[src/rtl/tone_decoder.sv]
// tone_decoder
//   Turns five band-pass comparator outputs into a confirmed direction command
//   for the drive state machine. Each comparator toggles at its tone frequency
//   when that tone is present. Rising edges are counted per channel over a
//   fixed window, and each channel is classified active or inactive. The
//   active set is decoded into a direction code, which must repeat over
//   several windows before the lock is asserted.
//
// Ports
//   clk    in   1  system clock (50 MHz)
//   rst    in   1  asynchronous active-high reset
//   bp1    in   1  STRAIGHT tone comparator (asynchronous)
//   bp2    in   1  LEFT tone comparator (asynchronous)
//   bp3    in   1  RIGHT tone comparator (asynchronous)
//   bp4    in   1  BACK tone comparator (asynchronous)
//   bp5    in   1  junction-marker tone comparator (asynchronous)
//   tdEn   out  1  high while a direction is locked
//   tdDir  out  2  locked direction: 00 STRAIGHT, 01 LEFT, 10 RIGHT, 11 BACK
//   tdNew  out  1  one-cycle pulse on the cycle tdEn rises
module tone_decoder #(
  parameter int WINDOW_CYCLES   = 500000,
  parameter int CNT_W           = 16,
  parameter int MIN_EDGES       = 8,
  parameter int MAX_EDGES       = 80,
  parameter int CONFIRM_WINDOWS = 3,
  parameter int LOSS_WINDOWS    = 2
) (
  input  logic       clk,
  input  logic       rst,
  input  logic       bp1,
  input  logic       bp2,
  input  logic       bp3,
  input  logic       bp4,
  input  logic       bp5,
  output logic       tdEn,
  output logic [1:0] tdDir,
  output logic       tdNew
);

  localparam int WIN_W = (WINDOW_CYCLES > 1) ? $clog2(WINDOW_CYCLES) : 1;
  localparam logic [WIN_W-1:0] WIN_LAST = WIN_W'(WINDOW_CYCLES - 1);

  localparam logic [CNT_W-1:0] MIN_CNT = CNT_W'(MIN_EDGES);
  localparam logic [CNT_W-1:0] MAX_CNT = CNT_W'(MAX_EDGES);

  localparam int FSM_MAX = (CONFIRM_WINDOWS > LOSS_WINDOWS) ? CONFIRM_WINDOWS : LOSS_WINDOWS;
  localparam int FSM_W   = $clog2(FSM_MAX + 1);
  localparam logic [FSM_W-1:0] CONF_TARGET = FSM_W'(CONFIRM_WINDOWS);
  localparam logic [FSM_W-1:0] LOSS_TARGET = FSM_W'(LOSS_WINDOWS);
  localparam logic [FSM_W-1:0] FSM_ONE     = FSM_W'(1);

  typedef enum logic [1:0] {
    IDLE   = 2'd0,
    CAND   = 2'd1,
    LOCKED = 2'd2
  } state_t;

  // Channel index 0..3 are the direction tones, index 4 is the junction marker.
  logic [4:0] bp_raw;
  logic [4:0] meta;
  logic [4:0] sync;
  logic [4:0] sync_prev;
  logic [4:0] edge_pulse;

  logic [WIN_W-1:0] win_cnt;
  logic             tick;
  logic             eval;

  logic [CNT_W-1:0] edge_cnt [5];
  logic [CNT_W-1:0] cnt_next [5];
  logic [4:0]       active;

  logic       valid;
  logic [1:0] code;

  state_t           state;
  logic [1:0]       cand_code;
  logic [FSM_W-1:0] conf_cnt;
  logic [FSM_W-1:0] loss_cnt;

  assign bp_raw     = {bp5, bp4, bp3, bp2, bp1};
  assign edge_pulse = sync & ~sync_prev;
  assign tick       = (win_cnt == WIN_LAST);

  // Two-flop synchroniser plus a history flop for rising-edge detection.
  always_ff @(posedge clk or posedge rst) begin
    if (rst) begin
      meta      <= '0;
      sync      <= '0;
      sync_prev <= '0;
    end else begin
      meta      <= bp_raw;
      sync      <= meta;
      sync_prev <= sync;
    end
  end

  // Free-running measurement window; tick marks its last cycle.
  always_ff @(posedge clk or posedge rst) begin
    if (rst) begin
      win_cnt <= '0;
    end else if (tick) begin
      win_cnt <= '0;
    end else begin
      win_cnt <= win_cnt + 1'b1;
    end
  end

  // Saturating next count, including any edge arriving in the current cycle,
  // so an edge on the tick cycle is credited to the window that is closing.
  always_comb begin
    for (int i = 0; i < 5; i++) begin
      cnt_next[i] = edge_cnt[i];
      if (edge_pulse[i] && (edge_cnt[i] != {CNT_W{1'b1}})) begin
        cnt_next[i] = edge_cnt[i] + 1'b1;
      end
    end
  end

  // Edge counters and per-window classification. Counts above MAX_CNT are
  // treated as comparator chatter rather than a real tone.
  always_ff @(posedge clk or posedge rst) begin
    if (rst) begin
      for (int i = 0; i < 5; i++) begin
        edge_cnt[i] <= '0;
      end
      active <= '0;
      eval   <= 1'b0;
    end else begin
      eval <= tick;
      for (int i = 0; i < 5; i++) begin
        if (tick) begin
          edge_cnt[i] <= '0;
          active[i]   <= (cnt_next[i] >= MIN_CNT) && (cnt_next[i] <= MAX_CNT);
        end else begin
          edge_cnt[i] <= cnt_next[i];
        end
      end
    end
  end

  // A window is a valid command only with the junction marker present and
  // exactly one direction tone active.
  always_comb begin
    valid = 1'b0;
    code  = 2'd0;
    if (active[4]) begin
      case (active[3:0])
        4'b0001: begin valid = 1'b1; code = 2'd0; end
        4'b0010: begin valid = 1'b1; code = 2'd1; end
        4'b0100: begin valid = 1'b1; code = 2'd2; end
        4'b1000: begin valid = 1'b1; code = 2'd3; end
        default: begin valid = 1'b0; code = 2'd0; end
      endcase
    end
  end

  // Confirmation FSM, advanced once per window on eval. While locked, a
  // different valid code only counts as loss; a new direction always needs a
  // full unlock and reconfirmation. tdDir changes only when a lock is taken.
  always_ff @(posedge clk or posedge rst) begin
    if (rst) begin
      state     <= IDLE;
      cand_code <= 2'd0;
      conf_cnt  <= '0;
      loss_cnt  <= '0;
      tdEn      <= 1'b0;
      tdDir     <= 2'd0;
      tdNew     <= 1'b0;
    end else begin
      tdNew <= 1'b0;
      if (eval) begin
        case (state)
          IDLE: begin
            if (valid) begin
              cand_code <= code;
              conf_cnt  <= FSM_ONE;
              if (CONFIRM_WINDOWS == 1) begin
                state    <= LOCKED;
                tdEn     <= 1'b1;
                tdDir    <= code;
                tdNew    <= 1'b1;
                loss_cnt <= '0;
              end else begin
                state <= CAND;
              end
            end
          end
          CAND: begin
            if (!valid) begin
              state    <= IDLE;
              conf_cnt <= '0;
            end else if (code == cand_code) begin
              conf_cnt <= conf_cnt + FSM_ONE;
              if ((conf_cnt + FSM_ONE) == CONF_TARGET) begin
                state    <= LOCKED;
                tdEn     <= 1'b1;
                tdDir    <= cand_code;
                tdNew    <= 1'b1;
                loss_cnt <= '0;
              end
            end else begin
              cand_code <= code;
              conf_cnt  <= FSM_ONE;
            end
          end
          LOCKED: begin
            if (valid && (code == tdDir)) begin
              loss_cnt <= '0;
            end else if ((loss_cnt + FSM_ONE) == LOSS_TARGET) begin
              state    <= IDLE;
              tdEn     <= 1'b0;
              loss_cnt <= '0;
              conf_cnt <= '0;
            end else begin
              loss_cnt <= loss_cnt + FSM_ONE;
            end
          end
          default: begin
            state <= IDLE;
          end
        endcase
      end
    end
  end

endmodule

[config.mk]
export PLATFORM = ihp-sg13g2
export DESIGN_NAME = tone_decoder
export DESIGN_NICKNAME = d
export VERILOG_FILES = /design/src/rtl/tone_decoder.sv
export SDC_FILE = /design/constraint.sdc
export NUM_CORES = 1
export LEC_CHECK = 0
export ABC_AREA = 1
export BUFFER_PORTS_ARGS = -buffer_cell sg13g2_buf_2
export CORE_UTILIZATION = 35
export DETAILED_ROUTE_END_ITERATION = 8
export MAX_ROUTING_LAYER = Metal4
export PLACE_DENSITY = 0.64
export SLEW_MARGIN = 20
export SYNTH_ARGS = -nofsm -noshare
export SYNTH_HDL_FRONTEND = slang
export SYNTH_SLANG_ARGS = --single-unit
export TNS_END_PERCENT = 50
[constraint.sdc]
create_clock -name clk -period 3.3 [get_ports clk]
set_input_delay 0.66 -clock clk [delete_from_list [all_inputs] [get_ports clk]]
set_output_delay 0.66 -clock clk [all_outputs]
set_load 0.01 [all_outputs]
==> results.json, run 1 <==
{
  "drtIter0Drc": 215,
  "post_drt_wl_per_cell_microns": 20.09,
  "ant_nets": 0,
  "grt_start_max_net_pins": 17,
  "antenna_found_initial": 0,
  "violations": "max-fanout violations",
  "num_io_pins": 11,
  "drive_gt1_share_pct": 7.622,
  "startpoint": "win_cnt[9]",
  "nFillCells": 2022,
  "root_buffer": "buf_8",
  "yosysTopAreaCellShare_pct": 53.87,
  "yosysSeqAreaShare_pct": 53.87,
  "finalPower_uw": 4874,
  "crit_path_end_kind": "flip-flop",
  "yosys.area.top_type": "dfrbpq_1",
  "syn_avg_cell_area_sq_um": 15.10,
  "ys_seq_elements": 132,
  "fp.coreArea_sq_mm": 0.03353,
  "synth_warnings": 1,
  "vdd_drop_max_mv": 4.964,
  "synth.distinct_cells": 22,
  "holdPathStages": 0,
  "grt_pass1_vias": 5307,
  "clk_path_buf_depth": 3,
  "htreeDepth": 5,
  "tightest_slew_ns": 0.3368,
  "tns_ns": 0,
  "synthCells": 795,
  "crit_path_max_fanout": 8,
  "fanout_violations": 1,
  "period_minus_slack_ns": 2.027,
  "finalCritPeriodShare_pct": 61.44,
  "maxCapViolCount": 0,
  "status": "finished with violations",
  "numPlacedInstances": 826,
  "die_h_microns": 220.2,
  "design_area_sq_mm": 0.01378,
  "syn_nets": 802,
  "hp-start": "meta[4]",
  "fin_util_pct": 41.09,
  "clk_latency_ns": 0.37,
  "numCtsBuffers": 49,
  "hold_path_end": "sync[4]",
  "cts_sinks": 132,
  "crit_family": "simple AND/OR/NAND/NOR gates",
  "rr_startpoint": "win_cnt[9]",
  "nWellTaps": 0,
  "synth.area.top_cells": "dfrbpq_1, nand2_1, nor2_1, inv_1, xnor2_1",
  "rows": 48,
  "grt_usage_pct": 7.107,
  "gp_congestion": 0.5721,
  "crit_arrival_ns": 2.28,
  "dp_hpwl_mm": 12.67,
  "num_vias": 5077,
  "drt_wl_total_mm": 17.66,
  "dieArea_sq_mm": 0.04849,
  "timing.rr.end": "active[1]",
  "cts.reportedPaths.clkPinSlew_ns": 0.03,
  "holdBufCountCts": 0,
  "synth-main-ff-cell": "dfrbpq_1",
  "ff2ff_setup_slack_ns": 1.27,
  "timing_hold_violations_final": 0,
  "start_util_pct": 35.80,
  "grt_first_pass_wirelength_mm": 29.97,
  "syn_area_sq_mm": 0.01200,
  "critPathKind": "flip-flop to flip-flop",
  "max-slew-margin-rel_pct": 86.57,
  "rsz0062_at_grt": "no",
  "max_freq_mhz": 493.2,
  "placed_area_sq_mm": 0.01225,
  "via_per_inst": 5.776,
  "firstDrtPassIters": 4,
  "clock-skew-final_ns": 0.01278,
  "cp_cell_sequence": "nor4_1, nand2_1, nor2_1, nand2_1, inv_1, buf_1, buf_1, nand3b_1, nor4_1, nand2_1, nor2_1, nand3_1, nand2_1",
  "syn_to_final_growth_pct": 14.77,
  "n_antenna_cell": 0,
  "cts_resized": 0,
  "cpPeakStageDelay_ns": 0.22,
  "min_path_type": "flip-flop to flip-flop",
  "cp_common_cell": "nand2_1",
  "route.detailed.drc": 0,
  "stdcell_count": 879,
  "required_ns": 3.55,
  "gr-total-overflow": 0,
  "layout.nets": 884,
  "power_density_mw_per_mm2": 353.8,
  "critPathLaunchType": "flip-flop",
  "cts_tree": "built",
  "crit_path_top_delay_cell": "nor4_1",
  "drv_slew": 0,
  "post-cts-setup-buffers": 0,
  "rr_worst_depth": 13,
  "leakage_uw": 1.315,
  "crit_buf_inv": 3,
  "finalSetupViolCount": 0,
  "dieWidth_microns": 220.2,
  "port_buffers": 10
}
routing by layer:
layer	routed length, microns	GRT usage (%)	vias up
Metal3	7891	8.555	72
Metal4	273	0.03626	0
Metal1	-	-	2799
Metal5	0	-	-
Metal2	9492	12.33	2206
cells in the final DEF, fill, tap and decap left out, types with 2 or more instances in the layout:
cell type / n
nand2b_1: 23
xnor2_1: 36
xor2_1: 15
buf_2: 12
nand3_1: 45
and2_1: 16
nand4_1: 18
nor2_1: 132
a21oi_1: 28
dfrbpq_1: 132
a21o_1: 2
nand3b_1: 2
nor3_2: 4
inv_1: 103
buf_16: 16
nor3_1: 40
nor4_1: 9
buf_8: 33
nor2b_1: 20
buf_1: 31
and3_1: 7
o21ai_1: 12
nand2_1: 141
area by class of cell:
class | instances | area (sq um) | share of cell area [%]
Sequential cell | 132 | 6467 | 46.94
Inverter | 99 | 538.9 | 3.912
Clock buffer | 49 | 1504 | 10.92
Clock inverter | 4 | 21.77 | 0.1580
Timing Repair Buffer | 43 | 333.9 | 2.423
Multi-Input combinational cell | 552 | 4912 | 35.65
state kept, by name, indices dropped and copies added, names as in the netlist:
register   flops
edge_cnt      80
win_cnt       19
active         5
meta           5
sync           5
sync_prev      5
cand_code      2
conf_cnt       2
loss_cnt       2
state          2
tdDir          2
eval           1
tdEn           1
tdNew          1
Yosys cell counts (15+ instances only):
| cell type | n |
|---|---|
| nor2b_1 | 20 |
| nor2_1 | 132 |
| nand2b_1 | 23 |
| a21oi_1 | 28 |
| nand2_1 | 141 |
| xor2_1 | 15 |
| nand4_1 | 18 |
| dfrbpq_1 | 132 |
| and2_1 | 16 |
| xnor2_1 | 36 |
| nor3_1 | 40 |
| inv_1 | 99 |
| nand3_1 | 45 |
report_power, final:
part	switching (uW)	internal, uW	total [uW]
combinational	213	163	376
clock	591	1440	2030
sequential	78.1	2390	2470
total	881	3990	4870
stage by stage:
step	hold slack [ns]	setup WS, ns
6_report	0.1903	1.273
5_1_grt	0.1943	0.9827
4_1_cts	0.1908	1.208
3_5_place_dp	0.1842	1.226
3_3_place_gp	0.1851	1.360
2_1_floorplan	0.1836	0.1764
worst register-to-register path: cells and delay by family (launching register included):
| family | cells | stage delay, ns |
|---|---|---|
| buf+inv | 3 | 0.58 |
| flops | 1 | 0.21 |
| simple gates | 10 | 1.13 |
worst max-delay path by stage:
stage	slack, ns	to	depth (start not counted)
2_1_floorplan	0.18	active[0]	1
3_3_place_gp	1.36	active[1]	13
3_5_place_dp	1.23	active[1]	13
4_1_cts	1.21	active[1]	13
5_1_grt	0.98	active[1]	13
6_report	1.27	active[1]	13
cells by family after synthesis:
kind of cell | synth area share, %
buffers and inverters | 5.215
AND/OR/NAND/NOR | 31.51
XOR/XNOR | 6.167
flip-flops | 53.87
AO/OA/AOI/OAI | 3.235
No activity file was read; power rests on OpenSTA's default activity.
==> inputs of run 2 (changes only) <==
==> constraint.sdc (replaced) <==
create_clock -name clk -period 1.84 [get_ports clk]
set_input_delay 0.368 -clock clk [delete_from_list [all_inputs] [get_ports clk]]
set_output_delay 0.368 -clock clk [all_outputs]
set_load 0.01 [all_outputs]
==> run 2 against run 1 <==
Effect of this change:
- the run still ends with max-fanout violations unresolved
- critical path type unchanged
- highest routed layer unchanged
- via count shrank 0.89%
- worst hold slack lost 0.10 ns
- sequential share of layout area shrank 0.34 points
- non-clock buffer count grew 7
- final cell count grew 0.80%
- critical path depth shrank 2
==> results.json, run 2 (synthesis results as in run 1) <==
{
  "power_density_mw_per_mm2": 628.4,
  "drtIter0Drc": 162,
  "finalSetupViolCount": 0,
  "gr-total-overflow": 0,
  "nFillCells": 2030,
  "metal3_length_mm": 7.910,
  "route.detailed.drc": 0,
  "clk_path_buf_depth": 3,
  "dp_slack_ns": 0.1289,
  "crit_path_max_fanout": 4,
  "crit_path_end_kind": "flip-flop",
  "max-slew-margin-rel_pct": 88.20,
  "dp_hpwl_mm": 12.84,
  "drt_wl_total_mm": 17.38,
  "period_minus_slack_ns": 1.679,
  "num_io_pins": 11,
  "clk_latency_ns": 0.37,
  "clock-skew-final_ns": 0.009147,
  "cts_sinks": 132,
  "fanout_violations": 1,
  "status": "finished with violations",
  "dieArea_sq_mm": 0.04849,
  "leakage_uw": 1.309,
  "stdcell_count": 886,
  "port_buffers": 10,
  "vdd_drop_max_mv": 6.658,
  "grt_first_pass_wirelength_mm": 29.35,
  "holdBufCountCts": 0,
  "critPathKind": "flip-flop to flip-flop",
  "ant_nets": 0,
  "grt_start_max_net_pins": 17,
  "die_h_microns": 220.2,
  "wl_metal2_mm": 9.288,
  "nWellTaps": 0,
  "rsz0062_at_grt": "yes",
  "cts_tree": "built",
  "syn_to_final_growth_pct": 15.61,
  "gp_congestion": 0.5524,
  "firstDrtPassIters": 4,
  "regArea_sq_mm": 0.006467,
  "crit_arrival_ns": 1.92,
  "min_path_type": "input port to flip-flop",
  "root_buffer": "buf_8",
  "grt_usage_pct": 6.938,
  "whs_ns": 0.08760,
  "grt_pass1_vias": 5169,
  "antenna_found_initial": 0,
  "drive_gt1_share_pct": 8.126,
  "fp.coreArea_sq_mm": 0.03353,
  "critPathLaunchType": "flip-flop",
  "via_per_inst": 5.679,
  "maxCapViolCount": 0,
  "multi_input_area_sq_mm": 0.004922,
  "numCtsBuffers": 49,
  "fin_ws_ns": 0.1612,
  "largest_register_ffs": 80,
  "wl_metal4_microns": 177,
  "rows": 48,
  "cts.reportedPaths.clkPinSlew_ns": 0.03,
  "htreeDepth": 5,
  "placed_area_sq_mm": 0.01234,
  "drv_slew": 0,
  "tightest_slew_ns": 0.2959,
  "num_vias": 5032,
  "top_register": "edge_cnt",
  "final_cell_mix": "nand2_1, nor2_1, dfrbpq_1, inv_1, nand3_1",
  "design_area_sq_mm": 0.01388,
  "reg.largest.list": "edge_cnt: 80 flops, win_cnt: 19 flops",
  "max_freq_mhz": 595.6,
  "start_util_pct": 35.80,
  "layout.nets": 891,
  "finalCritPeriodShare_pct": 91.24,
  "post_drt_wl_per_cell_microns": 19.61,
  "dieWidth_microns": 220.2,
  "final_common_cell": "nand2_1",
  "timing_hold_violations_final": 0,
  "numPlacedInstances": 833,
  "required_ns": 2.08,
  "violations": "max-fanout violations",
  "n_antenna_cell": 0
}
-- run 2: cell count changes in the layout (fill, tap and decap cells not counted) --
cell     previous run  this run
buf_4               0         1
nor3_2              4         5
buf_8              33        35
nor3_1             40        39
nor2b_2             0         1
nor2b_1            20        19
inv_2               0         1
buf_1              31        36
inv_1             103       102
buf_2              12        11
-- run 2: repair_timing --
action,CTS,global route
setup buffers,0,0
setup endpoints to repair,0,3
resized for setup,0,2
-- run 2: worst paths after layout --
kind | cells past startpoint | slack (ns) | startpoint | end
max | 11 | 0.16 | win_cnt[0] | win_cnt[18]
min | 1 | 0.09 | bp5 | meta[4]
max reg2reg | 11 | 0.16 | win_cnt[0] | win_cnt[18]
min reg2reg | 0 | 0.19 | meta[1] | sync[1]
max in group asynchronous | 5 | 1.00 | rst | win_cnt[18]
min in group asynchronous | 2 | 0.30 | rst | edge_cnt[42]
-- run 2: where the power goes --
group	switching, uW	internal, uW	total (uW)
combinational	382	300	682
sequential	139	4290	4430
clock	1030	2580	3610
total	1550	7170	8720
-- run 2: layout make-up --
cell class / count / area share, %
Multi-Input combinational cell: 552 / 35.47
Inverter: 99 / 3.896
Sequential cell: 132 / 46.59
Clock inverter: 4 / 0.1569
Timing Repair Buffer: 50 / 3.046
Clock buffer: 49 / 10.84
-- run 2: metrics by stage --
stage | power [uW] | utilization (%) | TNS (ns)
2_1_floorplan | 4980 | - | 0
3_3_place_gp | 5125 | 36.81 | 0
3_5_place_dp | 5140 | 36.81 | 0
4_1_cts | 8778 | 41.36 | 0
5_1_grt | 9031 | 41.39 | -0.07016
6_report | 8722 | 41.39 | 0
-- run 2: critical path: stages (launching register included) --
cell	delay, ns
dfrbpq_1	0.20
nand2_2	0.08
nor3_2	0.09
nand4_1	0.21
nor3_2	0.18
nand3_1	0.14
nor3_2	0.14
nand3_1	0.14
nor3_2	0.15
and2_1	0.13
nor2_1	0.05
nor2_2	0.05
-- run 2: layer usage --
metal   global-route usage (%)  vias up  part of all wire (%)
Metal5                       -        -                     0
Metal4                       0        0                   1.0
Metal3                   8.768       43                    46
Metal2                   11.54     2170                    53
Metal1                       -     2819                     -
